===== src/rtl/hazard_stall_unit_if.sv =====
// Hazard/stall bundle between the ID-stage decode/pipeline registers and hazard_stall_unit.
// The hazard unit connects through the slave modport; the pipeline side drives through master.
interface hazard_stall_unit_if #(
  parameter int BITS_REGS  = 5,
  parameter int BITS_COUNT = 16
);
  logic [BITS_REGS-1:0]  i_IFID_rs;
  logic [BITS_REGS-1:0]  i_IFID_rt;
  logic                  i_IDEX_mem_read;
  logic                  i_IDEX_reg_write;
  logic [BITS_REGS-1:0]  i_IDEX_rd;
  logic                  i_EXMEM_mem_read;
  logic [BITS_REGS-1:0]  i_EXMEM_rd;
  logic                  i_branch_id;
  logic                  i_jump_taken;
  logic                  i_halt_id;
  logic                  i_dbg_mode;
  logic                  i_dbg_step;
  logic                  o_pc_write;
  logic                  o_IFID_write;
  logic                  o_IFID_flush;
  logic                  o_IDEX_flush;
  logic                  o_pipe_enable;
  logic                  o_halted;
  logic [BITS_COUNT-1:0] o_stall_count;

  modport slave (
    input  i_IFID_rs, i_IFID_rt, i_IDEX_mem_read, i_IDEX_reg_write, i_IDEX_rd,
           i_EXMEM_mem_read, i_EXMEM_rd, i_branch_id, i_jump_taken, i_halt_id,
           i_dbg_mode, i_dbg_step,
    output o_pc_write, o_IFID_write, o_IFID_flush, o_IDEX_flush, o_pipe_enable,
           o_halted, o_stall_count
  );

  modport master (
    output i_IFID_rs, i_IFID_rt, i_IDEX_mem_read, i_IDEX_reg_write, i_IDEX_rd,
           i_EXMEM_mem_read, i_EXMEM_rd, i_branch_id, i_jump_taken, i_halt_id,
           i_dbg_mode, i_dbg_step,
    input  o_pc_write, o_IFID_write, o_IFID_flush, o_IDEX_flush, o_pipe_enable,
           o_halted, o_stall_count
  );
endinterface


===== src/rtl/hazard_stall_unit.sv =====
// Hazard detection and freeze control for the 5-stage MIPS core: load-use and ID-branch stalls,
// jump flushes, HALT draining and single-step debug gating. Enables/flushes are combinational.
module hazard_stall_unit #(
  parameter int BITS_REGS    = 5,
  parameter int DRAIN_CYCLES = 3,
  parameter int BITS_COUNT   = 16
) (
  input  logic              i_clk,
  input  logic              i_reset,
  hazard_stall_unit_if.slave bus
);

  localparam int CNT_W = (DRAIN_CYCLES > 1) ? $clog2(DRAIN_CYCLES) : 1;

  typedef enum logic [1:0] {
    RUN    = 2'd0,
    DRAIN  = 2'd1,
    HALTED = 2'd2
  } state_e;

  state_e                state_q, state_d;
  logic [CNT_W-1:0]      drain_q, drain_d;
  logic [BITS_COUNT-1:0] stall_cnt_q;
  logic                  stall_inc;

  logic en, lu, br_ex, br_mem, stall;
  logic pc_write, ifid_write, ifid_flush, idex_flush, pipe_enable;

  // Register 0 is hardwired, so a write to it can never create a dependency.
  function automatic logic reg_match(input logic [BITS_REGS-1:0] x,
                                     input logic [BITS_REGS-1:0] rs,
                                     input logic [BITS_REGS-1:0] rt);
    return (x != '0) && ((x == rs) || (x == rt));
  endfunction

  function automatic logic [BITS_COUNT-1:0] sat_inc(input logic [BITS_COUNT-1:0] v);
    return (&v) ? v : v + 1'b1;
  endfunction

  always_comb begin
    en     = !bus.i_dbg_mode || bus.i_dbg_step;
    lu     = bus.i_IDEX_mem_read && reg_match(bus.i_IDEX_rd, bus.i_IFID_rs, bus.i_IFID_rt);
    br_ex  = bus.i_branch_id && bus.i_IDEX_reg_write &&
             reg_match(bus.i_IDEX_rd, bus.i_IFID_rs, bus.i_IFID_rt);
    br_mem = bus.i_branch_id && bus.i_EXMEM_mem_read &&
             reg_match(bus.i_EXMEM_rd, bus.i_IFID_rs, bus.i_IFID_rt);
    stall  = lu || br_ex || br_mem;
  end

  always_comb begin
    state_d     = state_q;
    drain_d     = drain_q;
    stall_inc   = 1'b0;
    pc_write    = 1'b0;
    ifid_write  = 1'b0;
    ifid_flush  = 1'b0;
    idex_flush  = 1'b0;
    pipe_enable = 1'b0;
    if (i_reset) begin
      ifid_flush = 1'b1;
      idex_flush = 1'b1;
    end else begin
      unique case (state_q)
        RUN: begin
          if (en) begin
            pipe_enable = 1'b1;
            if (stall) begin
              idex_flush = 1'b1;
              stall_inc  = 1'b1;
            end else if (bus.i_halt_id) begin
              idex_flush = 1'b1;
              state_d    = DRAIN;
              drain_d    = CNT_W'(DRAIN_CYCLES - 1);
            end else if (bus.i_jump_taken) begin
              pc_write   = 1'b1;
              ifid_write = 1'b1;
              ifid_flush = 1'b1;
            end else begin
              pc_write   = 1'b1;
              ifid_write = 1'b1;
            end
          end
        end
        DRAIN: begin
          // Bubbles push EX/MEM/WB empty; the count only advances on cycles the pipe moves.
          if (en) begin
            pipe_enable = 1'b1;
            idex_flush  = 1'b1;
            if (drain_q == '0) state_d = HALTED;
            else               drain_d = drain_q - 1'b1;
          end
        end
        HALTED: ;
        default: state_d = RUN;
      endcase
    end
  end

  always_ff @(posedge i_clk) begin
    if (i_reset) begin
      state_q     <= RUN;
      drain_q     <= '0;
      stall_cnt_q <= '0;
    end else begin
      state_q <= state_d;
      drain_q <= drain_d;
      if (stall_inc) stall_cnt_q <= sat_inc(stall_cnt_q);
    end
  end

  assign bus.o_pc_write    = pc_write;
  assign bus.o_IFID_write  = ifid_write;
  assign bus.o_IFID_flush  = ifid_flush;
  assign bus.o_IDEX_flush  = idex_flush;
  assign bus.o_pipe_enable = pipe_enable;
  assign bus.o_halted      = (state_q == HALTED);
  assign bus.o_stall_count = stall_cnt_q;

endmodule


===== src/flat_wrapper.sv =====
// flat-port wrapper written by rule: the top's interface ports become plain ports
module hazard_stall_unit_flat 
#(
  parameter int BITS_REGS    = 5,
  parameter int DRAIN_CYCLES = 3,
  parameter int BITS_COUNT   = 16
)
  (i_clk, i_reset, bus_i_IFID_rs, bus_i_IFID_rt, bus_i_IDEX_mem_read, bus_i_IDEX_reg_write, bus_i_IDEX_rd, bus_i_EXMEM_mem_read, bus_i_EXMEM_rd, bus_i_branch_id, bus_i_jump_taken, bus_i_halt_id, bus_i_dbg_mode, bus_i_dbg_step, bus_o_pc_write, bus_o_IFID_write, bus_o_IFID_flush, bus_o_IDEX_flush, bus_o_pipe_enable, bus_o_halted, bus_o_stall_count);
  hazard_stall_unit_if #(.BITS_REGS(BITS_REGS), .BITS_COUNT(BITS_COUNT)) bus_i ();
  input  logic i_clk;
  input  logic i_reset;
  input wire logic [$bits(bus_i.i_IFID_rs)-1:0] bus_i_IFID_rs;
  input wire logic [$bits(bus_i.i_IFID_rt)-1:0] bus_i_IFID_rt;
  input wire logic [$bits(bus_i.i_IDEX_mem_read)-1:0] bus_i_IDEX_mem_read;
  input wire logic [$bits(bus_i.i_IDEX_reg_write)-1:0] bus_i_IDEX_reg_write;
  input wire logic [$bits(bus_i.i_IDEX_rd)-1:0] bus_i_IDEX_rd;
  input wire logic [$bits(bus_i.i_EXMEM_mem_read)-1:0] bus_i_EXMEM_mem_read;
  input wire logic [$bits(bus_i.i_EXMEM_rd)-1:0] bus_i_EXMEM_rd;
  input wire logic [$bits(bus_i.i_branch_id)-1:0] bus_i_branch_id;
  input wire logic [$bits(bus_i.i_jump_taken)-1:0] bus_i_jump_taken;
  input wire logic [$bits(bus_i.i_halt_id)-1:0] bus_i_halt_id;
  input wire logic [$bits(bus_i.i_dbg_mode)-1:0] bus_i_dbg_mode;
  input wire logic [$bits(bus_i.i_dbg_step)-1:0] bus_i_dbg_step;
  output wire logic [$bits(bus_i.o_pc_write)-1:0] bus_o_pc_write;
  output wire logic [$bits(bus_i.o_IFID_write)-1:0] bus_o_IFID_write;
  output wire logic [$bits(bus_i.o_IFID_flush)-1:0] bus_o_IFID_flush;
  output wire logic [$bits(bus_i.o_IDEX_flush)-1:0] bus_o_IDEX_flush;
  output wire logic [$bits(bus_i.o_pipe_enable)-1:0] bus_o_pipe_enable;
  output wire logic [$bits(bus_i.o_halted)-1:0] bus_o_halted;
  output wire logic [$bits(bus_i.o_stall_count)-1:0] bus_o_stall_count;
  assign bus_i.i_IFID_rs = bus_i_IFID_rs;
  assign bus_i.i_IFID_rt = bus_i_IFID_rt;
  assign bus_i.i_IDEX_mem_read = bus_i_IDEX_mem_read;
  assign bus_i.i_IDEX_reg_write = bus_i_IDEX_reg_write;
  assign bus_i.i_IDEX_rd = bus_i_IDEX_rd;
  assign bus_i.i_EXMEM_mem_read = bus_i_EXMEM_mem_read;
  assign bus_i.i_EXMEM_rd = bus_i_EXMEM_rd;
  assign bus_i.i_branch_id = bus_i_branch_id;
  assign bus_i.i_jump_taken = bus_i_jump_taken;
  assign bus_i.i_halt_id = bus_i_halt_id;
  assign bus_i.i_dbg_mode = bus_i_dbg_mode;
  assign bus_i.i_dbg_step = bus_i_dbg_step;
  assign bus_o_pc_write = bus_i.o_pc_write;
  assign bus_o_IFID_write = bus_i.o_IFID_write;
  assign bus_o_IFID_flush = bus_i.o_IFID_flush;
  assign bus_o_IDEX_flush = bus_i.o_IDEX_flush;
  assign bus_o_pipe_enable = bus_i.o_pipe_enable;
  assign bus_o_halted = bus_i.o_halted;
  assign bus_o_stall_count = bus_i.o_stall_count;
  hazard_stall_unit #(.BITS_REGS(BITS_REGS), .DRAIN_CYCLES(DRAIN_CYCLES), .BITS_COUNT(BITS_COUNT)) u_core (.i_clk(i_clk), .i_reset(i_reset), .bus(bus_i));
endmodule

===== config.mk =====
export PLATFORM = asap7
export DESIGN_NAME = hazard_stall_unit_flat
export DESIGN_NICKNAME = d
export VERILOG_FILES = /design/src/rtl/hazard_stall_unit_if.sv /design/src/rtl/hazard_stall_unit.sv /design/src/flat_wrapper.sv
export SDC_FILE = /design/constraint.sdc
export NUM_CORES = 1
export LEC_CHECK = 0
export BUFFER_PORTS_ARGS = -buffer_cell BUFx3_ASAP7_75t_R
export CORE_MARGIN = 1
export CORE_UTILIZATION = 35
export CORNER = BC
export CTS_CLUSTER_SIZE = 14
export DETAILED_ROUTE_END_ITERATION = 6
export GPL_ROUTABILITY_DRIVEN = 0
export PLACE_DENSITY = 0.55
export REMOVE_ABC_BUFFERS = 1
export SLEW_MARGIN = 20
export SYNTH_ARGS = -nofsm -noshare
export SYNTH_HDL_FRONTEND = slang
export SYNTH_SLANG_ARGS = --single-unit

===== constraint.sdc =====
# times in ps, capacitances in fF
create_clock -name i_clk -period 608 [get_ports i_clk]
set_input_delay 30.4 -clock i_clk [delete_from_list [all_inputs] [get_ports i_clk]]
set_output_delay 30.4 -clock i_clk [all_outputs]
set_load 10 [all_outputs]

* Word level (Yosys, flattened, before mapping)
Index checks and enable logic that the tools add are counted.
** Word-level totals
- Bits of input ports :: 30
- Output and inout bits :: 22
- Bits in registers :: 20
- Logic and storage cells :: 77
** Operators by class
- Equal/unequal tests :: 12
- Bitwise logic cells :: 2
- Reductions and logical operators :: 23
- $add $sub $neg :: 2
- Multiplexer cells :: 35
** Operator list (count)
- $mux W1 :: 22
- $eq A5 B5 Y1 :: 4
- $mux W2 :: 10
- $add A16 B1 Y16 const B :: 1
- $reduce_and A16 Y1 :: 1
- $reduce_and A6 Y1 :: 2
- $reduce_bool A5 Y1 :: 2
- $logic_and A1 B1 Y1 :: 7
- $ne A2 B1 Y1 const B :: 3
- $ne A2 B2 Y1 const B :: 3
- $pmux W2 S3 :: 1
- $logic_or A1 B1 Y1 :: 5
- $logic_not A2 Y1 :: 2
- $pmux W2 S2 :: 1
- $eq A2 B1 Y1 const B :: 1
- $eq A2 B2 Y1 const B :: 1
- $not A1 Y1 :: 2
- $pmux W1 S2 :: 1
- $reduce_and A2 Y1 :: 1
- $reduce_bool A2 Y1 :: 1
- $reduce_or A2 Y1 :: 1
- $sub A2 B1 Y2 const B :: 1
- $logic_not A1 Y1 :: 1

* Logic depth before layout (Yosys ltp)
Gate-level depths: netlist of run 1.
- Depth in word-level cells :: 11
- Gate-level depth with buffers :: 8
- Gate-level depth less buffers :: 6

* Least setup slack after synthesis of run 1
No wires, ideal clock.
- Kind :: input to output
- Start :: input port bus_i_EXMEM_rd[3]
- End :: output port bus_o_pc_write
- Stages :: 6
- Path slack :: 365.6 ps
- Data arrival time :: 212.0 ps
- Data required time :: 577.6 ps
- Path buffers :: 1
- Path through :: OR5x1 > NAND3x1 > AO21x1 > AND2x2 > AND4x1 > BUFx2
** On the way
- Cells in the longest elaborated chain, start to end :: 9
- Elaborated cells between the ends (all ways) :: 11
- Those cells by class :: 2 x eq/ne; 4 x mux; 5 x reduce/logical
** Ends and longest elaborated chain
- start, declared :: RTL line flat_wrapper.sv:18 : input wire logic [$bits(bus_i.i_EXMEM_rd)-1:0] bus_i_EXMEM_rd;
- $eq A5 B5 Y1 :: RTL line hazard_stall_unit.sv:33 : return (x != '0) && ((x == rs) || (x == rt));
- $logic_or A1 B1 Y1 :: RTL line hazard_stall_unit.sv:33
- $logic_and A1 B1 Y1 (*) :: RTL line hazard_stall_unit.sv:33
- $logic_and A1 B1 Y1 (*) :: RTL line hazard_stall_unit.sv:45 : br_mem = bus.i_branch_id && bus.i_EXMEM_mem_read &&
- $logic_or A1 B1 Y1 (*) :: RTL line hazard_stall_unit.sv:47 : stall = lu || br_ex || br_mem;
- $mux W1 (*) (4 in series)
- end, declared :: RTL line flat_wrapper.sv:24 : output wire logic [$bits(bus_i.o_pc_write)-1:0] bus_o_pc_write;
Mark *: on every way between the ends. The rest lies on a longest branch, timed or not.

* Final worst setup path of run 1
- Start :: input port bus_i_EXMEM_rd[1]
- End :: output port bus_o_IDEX_flush
** On the way
- Cells in the longest elaborated chain, start to end :: 9
- Elaborated cells between the ends (all ways) :: 11
- Those cells by class :: 2 x eq/ne; 4 x mux; 5 x reduce/logical
** Ends and longest elaborated chain
- $eq A5 B5 Y1 :: RTL line hazard_stall_unit.sv:33
- $logic_or A1 B1 Y1 :: RTL line hazard_stall_unit.sv:33
- $logic_and A1 B1 Y1 (*) :: RTL line hazard_stall_unit.sv:33
- $logic_and A1 B1 Y1 (*) :: RTL line hazard_stall_unit.sv:45
- $logic_or A1 B1 Y1 (*) :: RTL line hazard_stall_unit.sv:47
- $mux W1 (*) :: RTL line hazard_stall_unit.sv:67 : if (stall) begin
- $mux W1 (*) :: RTL line hazard_stall_unit.sv:65 : if (en) begin
- $pmux W1 S2 (*) :: RTL line hazard_stall_unit.sv:63 : unique case (state_q)
- $mux W1 (*) :: RTL line hazard_stall_unit.sv:59 : if (i_reset) begin
- end, declared :: RTL line flat_wrapper.sv:27 : output wire logic [$bits(bus_i.o_IDEX_flush)-1:0] bus_o_IDEX_flush;
Marks and branches as above.

==> results of run 1 <==
-- cell type report --
cell class / count / area [sq um]
fill: 344 / 33.99
multi-input combinational: 124 / 14.38
inverter: 24 / 1.050
clock buffer: 4 / 0.3353
sequential: 20 / 5.832
timing repair buffer: 51 / 4.461
tap: 58 / 1.691
-- state kept, by name (all words and copies together) (netlist names) --
signal and cells:
u_core.bus.o_stall_count 16, u_core.state_q 2, u_core.drain_q 2
-- synthesized netlist by cell type --
cell and count:
AND2x2 7, AND3x1 5, AND3x2 1, AND4x1 3, AND5x1 1, AO21x1 9, AO21x2 1, AO31x2 1
AOI211x1 1, AOI21x1 3, AOI221x1 2, AOI22x1 1, BUFx12f 1, BUFx2 3, BUFx3 1, BUFx6f 2
DFFHQNx1 20, INVx1 24, NAND2x1 6, NAND3x1 2, NOR2x1 1, NOR3x1 1, OA211x2 10, OA21x2 8
OAI21x1 9, OR2x2 5, OR3x1 11, OR3x4 2, OR4x1 5, OR4x2 1, OR5x1 7, XNOR2x2 1
XOR2x2 20
-- metal layers --
layer  routed length (um)  up-vias
M5                     19        0
M1                      -      715
M3                    207       83
M6                      0        0
M2                    181      847
M7                      0        -
M4                     48       20
-- how the worst max path moves through the flow --
stage / to / slack, ps / cells past startpoint
2_1_floorplan: bus_o_IFID_write / 377 / 5
3_3_place_gp: u_core.bus.o_stall_count[13]$_SDFFE_PP0P_ / 364 / 7
3_5_place_dp: u_core.bus.o_stall_count[13]$_SDFFE_PP0P_ / 361 / 7
4_1_cts: bus_o_IDEX_flush / 370 / 8
5_1_grt: bus_o_IDEX_flush / 366 / 8
6_report: bus_o_IDEX_flush / 370 / 8
-- stage by stage --
stage,cells,util [%]
floorplan,168,-
global placement,277,44.40
detailed placement,277,44.40
CTS,281,44.95
global route,281,44.95
finish,281,44.95
-- kinds of logic after synthesis --
logic type	count (synthesis)
and+or+nand+nor	58
DFF	20
buffers and inverters	31
xor gates and xnor gates	21
AOI/OAI and AO/OA	45
-- power groups by stage --
stage               registers, mW  clock network [mW]  logic (mW)
finish                     0.0521              0.0265      0.0363
CTS                        0.0521              0.0272      0.0365
global route               0.0523              0.0285      0.0376
floorplan                  0.0540                   0      0.0248
global placement           0.0542                   0      0.0365
detailed placement         0.0541                   0      0.0364
-- cell usage in the layout, fill, tap and decap left out, drive strengths merged, types with 2 or more instances in the layout --
cell type and instances:
BUF 55, INV 24, XOR2 20, DFFHQN 20
OR3 13, OA211 10, AO21 10, OAI21 9
OA21 8, AND2 7, OR5 7, NAND2 6
OR4 6, AND3 6, OR2 5, AND4 3
AOI21 3, NAND3 2, AOI221 2
==> flow_summary.toml, run 1 <==
[yosys]
synth_xor_area_share_pct = 15.23
ys_types = 33
synth-compound-area-share_pct = 23.67
synthCells = 175
synth_largest_area_cell = "DFFHQNx1"
synth_fa_ha_area_share_pct = 0
synthesis.area_sq_um = 22.12
syn_area_per_cell_sq_um = 0.1264
synth.area.top_cells = "DFFHQNx1 (26%), XOR2x2 (15%), OA211x2 (5.3%), INVx1 (4.7%), OAI21x1 (4.7%)"
synth_seq_cells = 20
synth_comb_area_leader = "simple AND/OR/NAND/NOR gates"
synth.yosys.seq_area_share_pct = 26.37
ys_warn_count = 1
synth_top_area_share_pct = 26.37
synth-simple-area-share_pct = 26.10

[placement]
place_hpwl_um = 385.7
post-place-ws_ps = 361.3
placed_area_sq_um = 27.41
io_buffers = 51

[die]
ios = 52
die_w_um = 9.949
fp-row-count = 29
core_region_area_sq_um = 61.73
start_util_pct = 35.83
die_area_sq_um = 98.98
die-height_um = 9.949

[sta]
skew_ps = 2.683
worst_slew_pin_slew_ps = 101.7
setup_ws_ps = 370.4
fmax_ghz = 4.209
finalMaxSlewViolations = 0
setup_violations = 0
post-route-period-util_pct = 39.08
hold_ws_ps = 2.925
rsz0062_at_grt = "no"
min_period_ps = 237.6
hold_viol_final = 0
final.setup.tns_ps = 0
slew_headroom_pct = 68.21

[routing]
drcViolationCount = 0
vias_per_cell = 5.925
dr.pass1.iters = 2
antenna_left = 0
via_count = 1665
drtIter0Drc = 17
wirelength_um = 458
wire_per_inst_um = 1.630

[clock_network]
path_clk_slew_ps = 26
cts_tree = "built"
hold_buffers = 0
clk_latency_ps = 35
clock-sinks = 20
root_buffer = "BUFx2"
cts_resized = 0
cts_max_level = 1
numCtsBuffers = 3
clock_path_buffers = 2
cts_setup_buffers = 0

[power_and_ir_drop]
fin_total_pwr_mw = 0.1150
peakVddDrop_mv = 0.7509
leakage_nw = 18.78
p_seq_share_pct = 45.3
clkPwrFrac_pct = 23.1
p_switching_mw = 0.03403
p_per_area_nw_per_um2 = 4145
swShare_pct = 29.59
comb_power_share_pct = 31.6
p_int_mw = 0.08096

[global_route]
grt_pass1_wl_um = 741
grt.busiest_layer = "M2"
grt_use_m3_pct = 11.05
grt_use_m2_pct = 12.10
grt.m4_usage_pct = 2.771
grt_overflow = 0
grt_use_total_pct = 5.751
grt_pass1_vias = 1706
grt_max_degree = 20

[worst_hold_path]
min_from = "i_reset"
whs_path_depth = 2
whs_endpoint = "u_core.state_q[0]$_SDFFE_PP0P_"
hp-class = "primary input to flop"

[final_layout]
layout.nets = 254
diodes = 0
area_delta_synth_final_pct = 25.44
drive_gt1_share_pct = 50.22
post-route-cell-area_sq_um = 27.75

[critical_path]
cp-start-kind = "primary input"
path_delay_family = "simple AND/OR/NAND/NOR gates"
worstSetupEndpointType = "output port"
cp.arrival_ps = 207
required_ps = 578
cp-startpoint = "bus_i_EXMEM_rd[1]"
r2r_end = "u_core.bus.o_stall_count[13]$_SDFFE_PP0P_"
cp_slowest_cell = "OR5x1"
slowest_delay_ps = 38
crit_buf_inv = 2
path_cells = "BUFx3 -> XOR2x2 -> OR5x1 -> AO21x1 -> AND2x2 -> NAND3x1 -> AO21x1 -> BUFx3"
worst-setup-path-type = "primary input to output port"
r2r_start = "u_core.bus.o_stall_count[0]$_SDFFE_PP0P_"
ff2ff_path_depth = 6
crit_fanout = 6
rrSetupSlack_ps = 376

[outcome]
outcome = "complete, no violations"

[flow_run]
cap_violations = 0
Power figures use the tool's default switching activity.
==> inputs of run 2 (changes only) <==
PLACE_DENSITY = 0.57   (was 0.55)
clock period = 200 ps   (was 608 ps; I/O delays follow)
==> run 2 against run 1 <==
Effect of this change: global-route usage grew 0.43 points; clock power increased to 2.5 times the previous value; register-to-register slack worse by 370 ps; setup slack worse by 370 ps; wire length grew 6.8%; clock skew increased by 0.41 ps; power grew to 3.0 times the previous value; highest routed layer unchanged.
==> flow_summary.toml, run 2 (synthesis gave the netlist of run 1 again) <==
[sta]
setup_ws_ps = 3.918
worst_slew_pin_slew_ps = 42.58
setup_violations = 0
hold_viol_final = 0
rsz0062_at_grt = "yes"
min_period_ps = 196.1
finalMaxSlewViolations = 0
skew_ps = 3.092
fmax_ghz = 5.100
slew_headroom_pct = 86.69
final.setup.tns_ps = 0
post-route-period-util_pct = 98.04

[placement]
post-place-ws_ps = 2.172
placedCellCount = 301
place_hpwl_um = 415.7
io_buffers = 51

[power_and_ir_drop]
fin_total_pwr_mw = 0.3430
peakVddDrop_mv = 1.938
p_per_area_nw_per_um2 = 11380
leakage_nw = 22.74

[global_route]
grt_pass1_vias = 1834
grt_max_degree = 19
grt_use_total_pct = 6.184
grt_overflow = 0
grt_pass1_wl_um = 800

[final_layout]
drive_gt1_share_pct = 55.60
most-common-layout-cells = "BUFx3 (73), INVx1 (24), XOR2x2 (20), DFFHQNx1 (20), OR3x1 (11)"
layout.nets = 282
fin_cells = 308
area_delta_synth_final_pct = 36.26
fillerInstances = 351
diodes = 0
final_core_util_pct = 48.82
final_common_cell = "BUFx3"
largest_reg_flops = 16

[clock_network]
root_buffer = "BUFx2"
cts_tree = "built"
clock_path_buffers = 2
cts_resized = 0
clk_latency_ps = 34
numCtsBuffers = 3
clock-sinks = 20
cts_max_level = 1
cts_setup_buffers = 0
path_clk_slew_ps = 26

[die]
die-height_um = 9.949
die_w_um = 9.949
start_util_pct = 35.83
ios = 52
fp-row-count = 29
core_region_area_sq_um = 61.73
die_area_sq_um = 98.98

[critical_path]
cp-start-kind = "flop"
path_delay_family = "simple AND/OR/NAND/NOR gates"
worst-setup-path-type = "flop to output port"
crit_fanout = 6
slowest_delay_ps = 42
cp_slowest_cell = "DFFHQNx1"
worstSetupEndpointType = "output port"
path_cells = "BUFx3 -> OA21x2 -> AND2x2 -> AND4x1 -> BUFx3"
crit_buf_inv = 2
cpMostUsedCell = "BUFx3"
cp.arrival_ps = 186
required_ps = 190

[worst_hold_path]
hp-class = "primary input to flop"

[routing]
via_count = 1834
wl_m2_um = 185
drtIter0Drc = 14
dr.pass1.iters = 3
dr_wl_m3_um = 232
antenna_left = 0
dr_wl_m4_um = 50
wire_per_inst_um = 1.588
drcViolationCount = 0
wirelength_um = 489
vias_per_cell = 5.955

[flow_run]
cap_violations = 0

[outcome]
outcome = "complete, no violations"
[run 2: cell types whose count changed in the layout (fill, tap and decap cells not counted), sizes merged]
cell and change:
BUF +27
[run 2: area by class of cell]
type                            count  area [sq um]  area share (%)
Multi-Input combinational cell    124         14.38           47.70
Inverter                           24         1.050           3.483
Tap cell                           58         1.691           5.612
Timing Repair Buffer               79         6.969           23.13
Clock buffer                        3        0.2187          0.7257
Sequential cell                    20         5.832           19.35
[run 2: final timing paths]
| kind | cells past startpoint | startpoint | endpoint | slack, ps |
|---|---|---|---|---|
| setup / recovery | 5 | u_core.state_q[1]$_SDFFE_PP0P_ | bus_o_pc_write | 4 |
| hold / removal | 4 | bus_i_halt_id | u_core.drain_q[0]$_SDFFE_PP0P_ | 9 |
| setup reg to reg | 7 | u_core.bus.o_stall_count[2]$_SDFFE_PP0P_ | u_core.bus.o_stall_count[6]$_SDFFE_PP0P_ | 4 |
| hold reg to reg | 2 | u_core.bus.o_stall_count[7]$_SDFFE_PP0P_ | u_core.bus.o_stall_count[7]$_SDFFE_PP0P_ | 50 |
[run 2: report_power, final]
part / internal [mW] / switching, mW
combinational: 0.0649 / 0.0552
sequential: 0.154 / 0.00215
clock: 0.0206 / 0.0464
[run 2: metal layers]
metal / track usage (%) / share of wire [%] / vias to the layer above
M3: 12.35 / 47 / 105
M7: 0 / 0 / -
M1: - / - / 770
M2: 12.93 / 38 / 933
M4: 2.440 / 10 / 26
M6: 0 / 0 / 0
M5: 2.373 / 4.1 / 0
[run 2: timing repair]
action	in CTS	in global routing
hold buffers	3	0
setup endpoints to repair	0	5
hold endpoints to repair	4	0
[run 2: through the flow]
stage | hold slack, ps | instance area [sq um]
2_1_floorplan | 4.734 | 21.26
3_3_place_gp | 24.06 | 29.63
3_5_place_dp | 23.56 | 29.63
4_1_cts | 8.713 | 30.06
5_1_grt | 10.05 | 30.14
6_report | 8.865 | 30.14
[run 2: tightest hold or removal path, cell delays in order]
cell and delay (ps):
BUFx2 10, BUFx3 12, AO21x1 13, AOI221x1 11
